==> src/rtl/pattern_sequencer.sv <==
// pattern_sequencer: record/playback controller in front of a DEPTH x 4-bit SRAM.
// Record mode writes incoming pad codes to consecutive slots; play mode steps
// through the recorded slots, one step every TICKS_PER_STEP Tick pulses.
//
// Ports:
//   CLK, RST        clock, synchronous active-low reset
//   Key, KeyValid   pad code and its one-cycle strobe (recorded in RECORD only)
//   Rec/Play/Clr    one-cycle commands, honoured in IDLE only (Clr > Rec > Play)
//   Stop            leaves RECORD or PLAY
//   Tick            tempo strobe used in PLAY
//   Mem_Din/RW/Addr SRAM write data, write enable, address (registered)
//   Mem_Dout        combinational SRAM read of Mem_Addr
//   Note/NoteValid  played pad code and its one-cycle strobe
//   Length          number of recorded slots (4 bits: DEPTH = 16 reads back as 0)
//   Busy            controller not idle
module pattern_sequencer #(
    parameter int unsigned DEPTH          = 12,
    parameter int unsigned TICKS_PER_STEP = 4
) (
    input  logic       CLK,
    input  logic       RST,
    input  logic [3:0] Key,
    input  logic       KeyValid,
    input  logic       Rec,
    input  logic       Play,
    input  logic       Clr,
    input  logic       Stop,
    input  logic       Tick,
    output logic [3:0] Mem_Din,
    output logic       Mem_RW,
    output logic [3:0] Mem_Addr,
    input  logic [3:0] Mem_Dout,
    output logic [3:0] Note,
    output logic       NoteValid,
    output logic [3:0] Length,
    output logic       Busy
);

    localparam int unsigned CW = (TICKS_PER_STEP > 1) ? $clog2(TICKS_PER_STEP) : 1;
    localparam logic [3:0]    LAST_ADDR = 4'(DEPTH - 1);
    localparam logic [3:0]    FULL_LEN  = 4'(DEPTH);
    localparam logic [CW-1:0] CNT_LAST  = CW'(TICKS_PER_STEP - 1);

    typedef enum logic [1:0] {
        ST_IDLE,
        ST_RECORD,
        ST_PLAY,
        ST_CLEAR
    } state_t;

    state_t        state, state_nxt;
    logic [CW-1:0] tick_cnt, tick_cnt_nxt;
    logic          stop_pend, stop_pend_nxt;
    logic [3:0]    din_nxt, addr_nxt, note_nxt, len_nxt;
    logic          rw_nxt, nv_nxt, busy_nxt;

    // State and output registers.
    always_ff @(posedge CLK) begin
        if (!RST) begin
            state     <= ST_IDLE;
            tick_cnt  <= '0;
            stop_pend <= 1'b0;
            Mem_Din   <= 4'd0;
            Mem_RW    <= 1'b0;
            Mem_Addr  <= 4'd0;
            Note      <= 4'd0;
            NoteValid <= 1'b0;
            Length    <= 4'd0;
            Busy      <= 1'b0;
        end else begin
            state     <= state_nxt;
            tick_cnt  <= tick_cnt_nxt;
            stop_pend <= stop_pend_nxt;
            Mem_Din   <= din_nxt;
            Mem_RW    <= rw_nxt;
            Mem_Addr  <= addr_nxt;
            Note      <= note_nxt;
            NoteValid <= nv_nxt;
            Length    <= len_nxt;
            Busy      <= busy_nxt;
        end
    end

    // Next-state and next-output logic.
    always_comb begin
        state_nxt     = state;
        tick_cnt_nxt  = tick_cnt;
        stop_pend_nxt = stop_pend;
        din_nxt       = Mem_Din;
        rw_nxt        = 1'b0;
        addr_nxt      = Mem_Addr;
        note_nxt      = Note;
        nv_nxt        = 1'b0;
        len_nxt       = Length;

        case (state)
            ST_IDLE: begin
                stop_pend_nxt = 1'b0;
                if (Clr) begin
                    state_nxt = ST_CLEAR;
                    rw_nxt    = 1'b1;
                    din_nxt   = 4'd0;
                    addr_nxt  = 4'd0;
                end else if (Rec) begin
                    state_nxt = ST_RECORD;
                    addr_nxt  = 4'd0;
                    len_nxt   = 4'd0;
                end else if (Play && (Length != 4'd0)) begin
                    state_nxt    = ST_PLAY;
                    addr_nxt     = 4'd0;
                    tick_cnt_nxt = '0;
                end
            end

            ST_RECORD: begin
                // A write driven this cycle completes at this edge.
                if (Mem_RW) begin
                    len_nxt  = Length + 4'd1;
                    addr_nxt = Mem_Addr + 4'd1;
                end
                if (Mem_RW && (Mem_Addr == LAST_ADDR)) begin
                    state_nxt     = ST_IDLE;
                    addr_nxt      = 4'd0;
                    len_nxt       = FULL_LEN;
                    stop_pend_nxt = 1'b0;
                end else if (stop_pend) begin
                    // Stop arrived with a key; that key's write just finished.
                    state_nxt     = ST_IDLE;
                    addr_nxt      = 4'd0;
                    stop_pend_nxt = 1'b0;
                end else if (KeyValid) begin
                    rw_nxt        = 1'b1;
                    din_nxt       = Key;
                    stop_pend_nxt = Stop;
                end else if (Stop) begin
                    state_nxt = ST_IDLE;
                    addr_nxt  = 4'd0;
                end
            end

            ST_PLAY: begin
                if (Stop) begin
                    state_nxt    = ST_IDLE;
                    addr_nxt     = 4'd0;
                    tick_cnt_nxt = '0;
                end else if (Tick) begin
                    if (tick_cnt == CNT_LAST) begin
                        tick_cnt_nxt = '0;
                        note_nxt     = Mem_Dout;
                        nv_nxt       = 1'b1;
                        addr_nxt     = (Mem_Addr == Length - 4'd1) ? 4'd0 : Mem_Addr + 4'd1;
                    end else begin
                        tick_cnt_nxt = tick_cnt + CW'(1);
                    end
                end
            end

            ST_CLEAR: begin
                if (Mem_Addr == LAST_ADDR) begin
                    state_nxt = ST_IDLE;
                    addr_nxt  = 4'd0;
                    len_nxt   = 4'd0;
                end else begin
                    rw_nxt   = 1'b1;
                    din_nxt  = 4'd0;
                    addr_nxt = Mem_Addr + 4'd1;
                end
            end

            default: state_nxt = ST_IDLE;
        endcase

        busy_nxt = (state_nxt != ST_IDLE);
    end

endmodule

==> config.mk <==
export PLATFORM = asap7
export DESIGN_NAME = pattern_sequencer
export DESIGN_NICKNAME = d
export VERILOG_FILES = /design/src/rtl/pattern_sequencer.sv
export SDC_FILE = /design/constraint.sdc
export NUM_CORES = 1
export LEC_CHECK = 0
export ABC_AREA = 1
export BUFFER_PORTS_ARGS = -buffer_cell BUFx2_ASAP7_75t_R
export CORE_UTILIZATION = 45
export CORNER = BC
export DETAILED_ROUTE_END_ITERATION = 7
export PLACE_DENSITY = 0.7
export REMOVE_ABC_BUFFERS = 1
export SETUP_SLACK_MARGIN = 5.0
export SKIP_CTS_REPAIR_TIMING = 1
export SLEW_MARGIN = 10
export SYNTH_ARGS = -nofsm -noshare
export SYNTH_HDL_FRONTEND = slang
export SYNTH_SLANG_ARGS = --single-unit
==> constraint.sdc <==
# times in ps, capacitances in fF
create_clock -name CLK -period 190 [get_ports CLK]
set_clock_uncertainty 5 [all_clocks]
set_input_delay 19 -clock CLK [delete_from_list [all_inputs] [get_ports CLK]]
set_output_delay 19 -clock CLK [all_outputs]
set_load 5 [all_outputs]
==> results of run 1 <==
==> synthesized netlist by cell type, types with 3 or more instances <==
master and number:
NAND3x1_ASAP7_75t_R 3, OA211x2_ASAP7_75t_R 4, BUFx3_ASAP7_75t_R 5, NOR2x1_ASAP7_75t_R 25, NAND2x1_ASAP7_75t_R 25, DFFHQNx1_ASAP7_75t_R 24, AND2x2_ASAP7_75t_R 7, AO21x1_ASAP7_75t_R 16
OR4x1_ASAP7_75t_R 4, AOI21x1_ASAP7_75t_R 18, INVx1_ASAP7_75t_R 33, AND3x1_ASAP7_75t_R 10, OAI21x1_ASAP7_75t_R 8, XOR2x2_ASAP7_75t_R 7, OA21x2_ASAP7_75t_R 5
==> power by group through the flow <==
stage | combinational, mW | sequential, mW | clock, mW
after floorplan | 0.188 | 0.246 | 0
after global placement | 0.277 | 0.232 | 0
after detailed placement | 0.278 | 0.232 | 0
after CTS | 0.278 | 0.224 | 0.0883
after global routing | 0.316 | 0.225 | 0.0928
final | 0.303 | 0.224 | 0.0869
==> logic make-up after synthesis <==
family,synth area share
DFF,0.292
xor gates and xnor gates,0.0468
AOI/OAI and AO/OA,0.241
buffers and inverters,0.108
and+or+nand+nor,0.311
==> path summary, 6_finish.rpt <==
kind	start	end	cells past startpoint
worst min register to register	tick_cnt[0]	tick_cnt[0]	2
worst max register to register	Mem_Addr[2]	Mem_Din[3]	8
worst min-delay path	Key[0]	Mem_Din[0]	4
worst max-delay path	Mem_Addr[2]	Mem_Din[3]	8
==> routing by layer <==
metal  routed length, microns  GRT usage
M6                          0          0
M5                         19     0.0220
M7                          0          0
M3                        219      0.128
M4                         30     0.0183
M2                        175      0.144
==> flip-flops by register name, summed over array words and instances, names as in the netlist <==
register and cells:
Length 4, Mem_Addr 4, Mem_Din 4, Note 4, state 2, tick_cnt 2, Busy 1, Mem_RW 1
NoteValid 1, stop_pend 1
==> final cells by class <==
| type | instances | area (sq um) | share of cell area |
|---|---|---|---|
| clock inverter | 1 | 0.0729 | 0.00234 |
| inverter | 37 | 1.75 | 0.0563 |
| sequential | 24 | 7.00 | 0.225 |
| multi-input combinational | 139 | 14.5 | 0.465 |
| tap | 52 | 1.52 | 0.0488 |
| timing repair buffer | 74 | 6.08 | 0.195 |
| clock buffer | 3 | 0.219 | 0.00703 |
==> worst max-delay path, stage by stage (launching register included) <==
cell and delay [ps]:
DFFHQNx1_ASAP7_75t_R 52, INVx5_ASAP7_75t_R 6, OR4x2_ASAP7_75t_R 35, NAND2x2_ASAP7_75t_R 17, NAND2x2_ASAP7_75t_R 9, AOI21x1_ASAP7_75t_R 18
BUFx3_ASAP7_75t_R 20, NAND2x1_ASAP7_75t_R 8, AOI21x1_ASAP7_75t_R 8
==> through the flow <==
stage          setup TNS, ps   util
2_1_floorplan           -189      -
3_3_place_gp               0  0.577
3_5_place_dp               0  0.577
4_1_cts                    0  0.583
5_1_grt                -10.0  0.612
6_report                   0  0.612
==> results.json, run 1 <==
{
  "layout.cells.most_common": "BUFx2_ASAP7_75t_R",
  "grt.total_usage": 0.0643,
  "type_of_the_most_critical_hold_path": "input pin to register",
  "vias_in_the_first_global_route": 1728,
  "synth_async_sr_flop_share": 0,
  "run_status": "finished clean",
  "worst_skew_pair_later_pin_latency_ps": 37,
  "clock_buffers_created_by_tritoncts": 3,
  "p_switching_mw": 0.239,
  "netlist_instances": 209,
  "rrSetupSlack_ps": 1,
  "timing.final.ws_setup_ps": 1.35,
  "drt_iter0_drc": 36,
  "finalCriticalPeriod_ps": 189,
  "antenna_cells": 0,
  "critPathCaptureType": "register",
  "floorplan.die_area_sq_um": 86.5,
  "worst-endpoint-required_ps": 213,
  "drt_pre_antenna_iters": 2,
  "power.density_cell_area_mw_per_mm2": 19700,
  "drt.antenna.violating_nets": 0,
  "horizontal_die_dimension_microns": 9.30,
  "netlist.area_leader.share": 0.292,
  "place_hpwl_microns": 358,
  "tritoncts": "built",
  "worst_ep_arrival_time_ps": 212,
  "timing.final.max_slew_violations": 0,
  "yosysTopAreaCell": "DFFHQNx1_ASAP7_75t_R",
  "period_share": 0.993,
  "num-fill-cells": 291,
  "effective_utilization_at_floorplan": 0.472,
  "critical_path.max_fanout": 3,
  "mapped_cell_area_sq_um": 24.0,
  "finalInstanceArea_sq_um": 31.1,
  "top_cells_by_area_in_the_synthesized_netlist": "DFFHQNx1_ASAP7_75t_R, NAND2x1_ASAP7_75t_R, NOR2x1_ASAP7_75t_R",
  "p_int_mw": 0.374,
  "setup_violations": 0,
  "design.core.area_sq_um": 50.8,
  "yosys_register_bits": 24,
  "grt_start_max_net_pins": 15,
  "synth-warning-count": 1,
  "relSlewSlack": 0.797,
  "final.hold.worst_slack_ps": 1.19,
  "tightestPinTransition_ps": 65.0,
  "setup_repair_after_global_routing_missed_its_margin": "yes",
  "synthesis.area_per_instance_sq_um": 0.115,
  "total_leakage_power_nw": 21.0,
  "buffer_type_at_the_clock_tree_root": "BUFx2_ASAP7_75t_R",
  "gp_congestion": 0.502,
  "viasPerCell": 5.62,
  "final_net_count": 295,
  "power_total_mw": 0.614,
  "maxCapViolations": 0,
  "sequential_cell_area_fraction_in_the_yosys_report": 0.292,
  "placementRows": 26,
  "cts.sink_count": 24,
  "worst_ir_drop_vdd_uv": 4220,
  "finish.cell_count_without_fillers": 330,
  "timing_hold_violations_final": 0,
  "dr_total_vias": 1854,
  "critPathKind": "register to register",
  "clk_path_buf_depth": 2,
  "power_frac_comb": 0.493,
  "synth_cell_type_count": 27,
  "numPlacedInstances": 311,
  "share_seq_of_total_power": 0.365,
  "fmax_ghz": 5.30,
  "clk_pin_slew_ps": 32,
  "grt_pass1_wl_microns": 734,
  "start_kind": "register",
  "area_delta_synth_final_pct": 29.7,
  "port-buffer-count": 34,
  "sw_share": 0.390,
  "clock_power_share": 0.142,
  "drt_drc_violations_left": 0,
  "detailed_place.area_sq_um": 29.3,
  "place_ws_ps": 2.47,
  "die_height_microns": 9.30,
  "ys_dominant_reg_cell": "DFFHQNx1_ASAP7_75t_R",
  "wirelength_microns": 444,
  "drive_above_1_share": 0.403,
  "wire_per_inst_microns": 1.35,
  "design.portCount": 35,
  "most-common-layout-cells": "BUFx2_ASAP7_75t_R, BUFx3_ASAP7_75t_R, INVx1_ASAP7_75t_R",
  "cts-htree-levels": 1,
  "overflow": 0
}
(Power assumes the default switching activity.)
==> inputs of run 2 (changes only) <==
--- a/config.mk
+++ b/config.mk
@@ -7,10 +7,12 @@
 export LEC_CHECK = 0
 export ABC_AREA = 1
 export BUFFER_PORTS_ARGS = -buffer_cell BUFx2_ASAP7_75t_R
-export CORE_UTILIZATION = 45
+export CELL_PAD_IN_SITES_DETAIL_PLACEMENT = 2
+export CELL_PAD_IN_SITES_GLOBAL_PLACEMENT = 2
+export CORE_UTILIZATION = 31
 export CORNER = BC
 export DETAILED_ROUTE_END_ITERATION = 7
-export PLACE_DENSITY = 0.7
+export PLACE_DENSITY = 0.76
 export REMOVE_ABC_BUFFERS = 1
 export SETUP_SLACK_MARGIN = 5.0
 export SKIP_CTS_REPAIR_TIMING = 1
==> run 2 against run 1 <==
Against the previous run:
- hold slack improved by 0.26 ps
- via count decreased by 0.49%
- total power decreased by 0.94%
- worst setup slack got worse by 0.11 ps
- global-route usage decreased by 0.70 points
- combinational power about the same
- final cell count increased by 2.4%
- count of clock-buffer cells in the layout unchanged
- register-to-register slack about the same
- sequential share of layout area decreased by 0.12 points
- critical path type unchanged
- critical endpoint is now Mem_Din[0]
- largest cell class unchanged
==> results.json, run 2 (synthesis gave the netlist of run 1 again) <==
{
  "clk_path_buf_depth": 2,
  "setup_violations": 0,
  "floorplan.die_area_sq_um": 116,
  "overflow": 0,
  "fmax_ghz": 5.30,
  "detailed_place.area_sq_um": 29.8,
  "tightestPinTransition_ps": 42.6,
  "critPathSlowestCell": "DFFHQNx1_ASAP7_75t_R",
  "wirelength_microns": 537,
  "drt_drc_violations_left": 0,
  "most-common-layout-cells": "BUFx2_ASAP7_75t_R, INVx1_ASAP7_75t_R, BUFx3_ASAP7_75t_R",
  "placementRows": 32,
  "die_height_microns": 10.8,
  "area_delta_synth_final_pct": 30.4,
  "relSlewSlack": 0.867,
  "timing_hold_violations_final": 0,
  "total_leakage_power_nw": 21.0,
  "worst_skew_pair_later_pin_latency_ps": 37,
  "viasPerCell": 5.46,
  "timing.final.max_slew_violations": 0,
  "worst_ir_drop_vdd_uv": 3210,
  "critical_path.max_fanout": 5,
  "cts.sink_count": 24,
  "design.portCount": 35,
  "critPathCaptureType": "register",
  "drt.antenna.violating_nets": 0,
  "drive_above_1_share": 0.401,
  "design.core.area_sq_um": 75.6,
  "worst_ep_arrival_time_ps": 212,
  "grt.total_usage": 0.0573,
  "finalInstanceArea_sq_um": 31.3,
  "dr_total_vias": 1845,
  "period_share": 0.993,
  "cp_cell_sequence": "INVx5 -> OR4x2 -> NAND2x2 -> NAND2x2 -> AOI21x1 -> BUFx6f -> NAND2x1 -> AOI21x1",
  "port-buffer-count": 34,
  "finish.cell_count_without_fillers": 338,
  "drt_iter0_drc": 26,
  "clock_buffers_created_by_tritoncts": 3,
  "effective_utilization_at_floorplan": 0.317,
  "power_total_mw": 0.608,
  "slowest_delay_ps": 52,
  "grt_pass1_wl_microns": 841,
  "numPlacedInstances": 323,
  "vias_in_the_first_global_route": 1882,
  "tritoncts": "built",
  "num-fill-cells": 516,
  "layout.cells.most_common": "BUFx2_ASAP7_75t_R",
  "drt_pre_antenna_iters": 3,
  "maxCapViolations": 0,
  "final.hold.worst_slack_ps": 1.45,
  "grt_start_max_net_pins": 13,
  "wire_per_inst_microns": 1.59,
  "run_status": "finished clean",
  "place_hpwl_microns": 434,
  "buffer_type_at_the_clock_tree_root": "BUFx2_ASAP7_75t_R",
  "finalCriticalPeriod_ps": 189,
  "timing.final.ws_setup_ps": 1.24,
  "clk_pin_slew_ps": 32,
  "worst-endpoint-required_ps": 213,
  "horizontal_die_dimension_microns": 10.8,
  "place_ws_ps": 1.39,
  "antenna_cells": 0,
  "type_of_the_most_critical_hold_path": "input pin to register",
  "final_net_count": 292,
  "cts-htree-levels": 1,
  "gp_congestion": 0.538,
  "start_kind": "register",
  "critPathKind": "register to register",
  "setup_repair_after_global_routing_missed_its_margin": "yes",
  "power.density_cell_area_mw_per_mm2": 19400
}
## run 2: per-stage QoR
step | TNS [ps] | utilization
floorplan | -189 | -
finish | 0 | 0.414
global placement | 0 | 0.394
detailed placement | 0 | 0.394
global route | -12.8 | 0.414
CTS | -0.223 | 0.397
## run 2: area by class of cell
class,count,area [sq um],share of cell area
timing repair buffer,71,5.98,0.191
multi-input combinational,139,14.4,0.461
tap,64,1.87,0.0597
inverter,37,1.78,0.0569
clock buffer,3,0.219,0.00700
sequential,24,7.00,0.224
## run 2: path summary, 6_finish.rpt
kind	from	endpoint	slack [ps]	depth (start not counted)
max	Mem_Addr[2]	Mem_Din[0]	1	8
max reg2reg	Mem_Addr[2]	Mem_Din[0]	1	8
min reg2reg	tick_cnt[0]	tick_cnt[0]	42	2
min	Key[2]	Mem_Din[2]	1	4
## run 2: layer usage
metal | up-vias | routed length, microns | global-route usage | share of wire
M7 | - | 0 | 0 | 0
M6 | 0 | 0 | 0 | 0
M5 | 0 | 21 | 0.0200 | 0.039
M3 | 48 | 264 | 0.117 | 0.49
M4 | 24 | 22 | 0.0150 | 0.041
M2 | 978 | 229 | 0.126 | 0.43
M1 | 795 | - | - | -
## run 2: worst max-delay path, delay by kind of cell (launching register included)
| family | cells | cell delay, ps |
|---|---|---|
| DFF | 1 | 52 |
| and+or+nand+nor | 4 | 70 |
| buffers and inverters | 2 | 25 |
| AOI/OAI and AO/OA | 2 | 27 |
## run 2: where the power goes
| group | internal [mW] | total, mW | switching (mW) |
|---|---|---|---|
| sequential | 0.214 | 0.225 | 0.0110 |
| combinational | 0.134 | 0.303 | 0.169 |
| clock | 0.0218 | 0.0807 | 0.0590 |
| total | 0.369 | 0.608 | 0.239 |
==> inputs of run 3 (changes only) <==
--- a/config.mk
+++ b/config.mk
@@ -12,6 +12,7 @@
 export CORE_UTILIZATION = 31
 export CORNER = BC
 export DETAILED_ROUTE_END_ITERATION = 7
+export HOLD_SLACK_MARGIN = 12.0
 export PLACE_DENSITY = 0.76
 export REMOVE_ABC_BUFFERS = 1
 export SETUP_SLACK_MARGIN = 5.0
==> run 3 against run 2 <==
Against the previous run:
- sequential power hardly changed
- wire length grew 1.9%
- critical path depth unchanged
- hold slack improved by 11 ps
- largest power group unchanged
==> results.json, run 3 (synthesis gave the netlist of run 1 again) <==
{
  "final_net_count": 301,
  "final.hold.worst_slack_ps": 12.8,
  "timing.reg2reg.worst_path_depth": 8,
  "layout.cells.most_common": "BUFx2_ASAP7_75t_R",
  "relSlewSlack": 0.867,
  "gp_congestion": 0.538,
  "total_leakage_power_nw": 21.3,
  "critPathBufInv": 2,
  "num-fill-cells": 525,
  "period_share": 0.997,
  "finish.cell_count_without_fillers": 347,
  "grt_pass1_wl_microns": 841,
  "antenna_cells": 0,
  "start_kind": "register",
  "vias_in_the_first_global_route": 1882,
  "clk_pin_slew_ps": 32,
  "cts-htree-levels": 1,
  "grt.total_usage": 0.0573,
  "placementRows": 32,
  "run_status": "finished clean",
  "finalCriticalPeriod_ps": 189,
  "rrSetupSlack_ps": 0.6,
  "critPathKind": "register to register",
  "worst-endpoint-required_ps": 213,
  "floorplan.die_area_sq_um": 116,
  "timing.critical_path.to": "Mem_Din[0]",
  "critical_path.reg2reg.startpoint": "Mem_Addr[2]",
  "wirelength_microns": 547,
  "type_of_the_most_critical_hold_path": "input pin to register",
  "clock_buffers_created_by_tritoncts": 3,
  "maxCapViolations": 0,
  "setup.worst_path.start": "Mem_Addr[2]",
  "design.portCount": 35,
  "worst_ir_drop_vdd_uv": 3210,
  "critPathCaptureType": "register",
  "tritoncts": "built",
  "numPlacedInstances": 323,
  "clk_path_buf_depth": 2,
  "holdCritStartpoint": "Key[2]",
  "tightestPinTransition_ps": 42.4,
  "drt_drc_violations_left": 0,
  "wire_per_inst_microns": 1.58,
  "slowest_delay_ps": 52,
  "viasPerCell": 5.43,
  "place_ws_ps": 1.39,
  "place_hpwl_microns": 434,
  "fmax_ghz": 5.28,
  "rr_endpoint": "Mem_Din[0]",
  "drt.antenna.violating_nets": 0,
  "port-buffer-count": 34,
  "effective_utilization_at_floorplan": 0.317,
  "most-common-layout-cells": "BUFx2_ASAP7_75t_R, INVx1_ASAP7_75t_R, BUFx3_ASAP7_75t_R",
  "setup_repair_after_global_routing_missed_its_margin": "yes",
  "buffer_type_at_the_clock_tree_root": "BUFx2_ASAP7_75t_R",
  "area_delta_synth_final_pct": 33.1,
  "power.density_cell_area_mw_per_mm2": 19200,
  "drive_above_1_share": 0.420,
  "worst_skew_pair_later_pin_latency_ps": 38,
  "timing.final.max_slew_violations": 0,
  "timing_hold_violations_final": 0,
  "setup_violations": 0,
  "tns_ps": 0,
  "critPathSlowestCell": "DFFHQNx1_ASAP7_75t_R",
  "timing.final.ws_setup_ps": 0.575,
  "horizontal_die_dimension_microns": 10.8,
  "postLayoutCoreUtil": 0.422,
  "grt_start_max_net_pins": 13,
  "critical_path.max_fanout": 5,
  "worst_ep_arrival_time_ps": 213,
  "design.core.area_sq_um": 75.6,
  "seqCellArea_sq_um": 7.00,
  "crit_cells": 8,
  "cp_cell_sequence": "INVx5 -> OR4x2 -> NAND2x2 -> NAND2x2 -> AOI21x1 -> BUFx6f -> NAND2x1 -> AOI21x1",
  "worst_path_dominant_cell_family": "simple AND/OR/NAND/NOR gates",
  "multi_input_area_sq_um": 14.4,
  "die_height_microns": 10.8,
  "drt_iter0_drc": 28,
  "drt_pre_antenna_iters": 3,
  "dr_total_vias": 1885,
  "overflow": 0,
  "cts.sink_count": 24
}
## run 3: cell types whose count changed in the layout (fill, tap and decap cells not counted), sizes merged
cell,before,now
BUF,74,83
## run 3: layout make-up
| cell class | instances | area share |
|---|---|---|
| Tap cell | 64 | 0.0585 |
| Clock buffer | 3 | 0.00685 |
| Inverter | 37 | 0.0557 |
| Multi-Input combinational cell | 139 | 0.452 |
| Timing Repair Buffer | 80 | 0.208 |
| Sequential cell | 24 | 0.219 |
## run 3: worst min-delay path by stage
stage	end	slack, ps	cells after the start
floorplan	Length[0]	14	1
global placement	Length[0]	40	2
detailed placement	Length[0]	40	2
CTS	Length[1]	-3	2
global route	Note[2]	12	3
finish	Mem_Din[2]	13	5
## run 3: through the flow
step	total power, mW	area [sq um]
final	0.613	31.9
after global routing	0.636	31.9
after CTS	0.590	30.0
after detailed placement	0.514	29.8
after global placement	0.512	29.8
after floorplan	0.434	23.1
## run 3: per-layer routing
metal	vias up	share of wire	routed length, microns	global-route usage
M1	813	-	-	-
M6	0	0	0	0
M3	46	0.50	272	0.117
M4	24	0.040	22	0.0150
M5	0	0.035	19	0.0200
M7	-	0	0	0
M2	1002	0.43	233	0.126
## run 3: worst reg2reg max path: cells and delay by family, from the launching register on
kind / cells / stage delay [ps]
simple gates: 4 / 71
buf+inv: 2 / 26
compound gates: 2 / 27
flops: 1 / 52
## run 3: power by group
part	leakage (nW)	internal (mW)	switching, mW	total (mW)
registers	3.92	0.214	0.0110	0.225
logic	17.3	0.137	0.170	0.307
clock network	0.130	0.0218	0.0597	0.0815
total	21.3	0.372	0.241	0.613
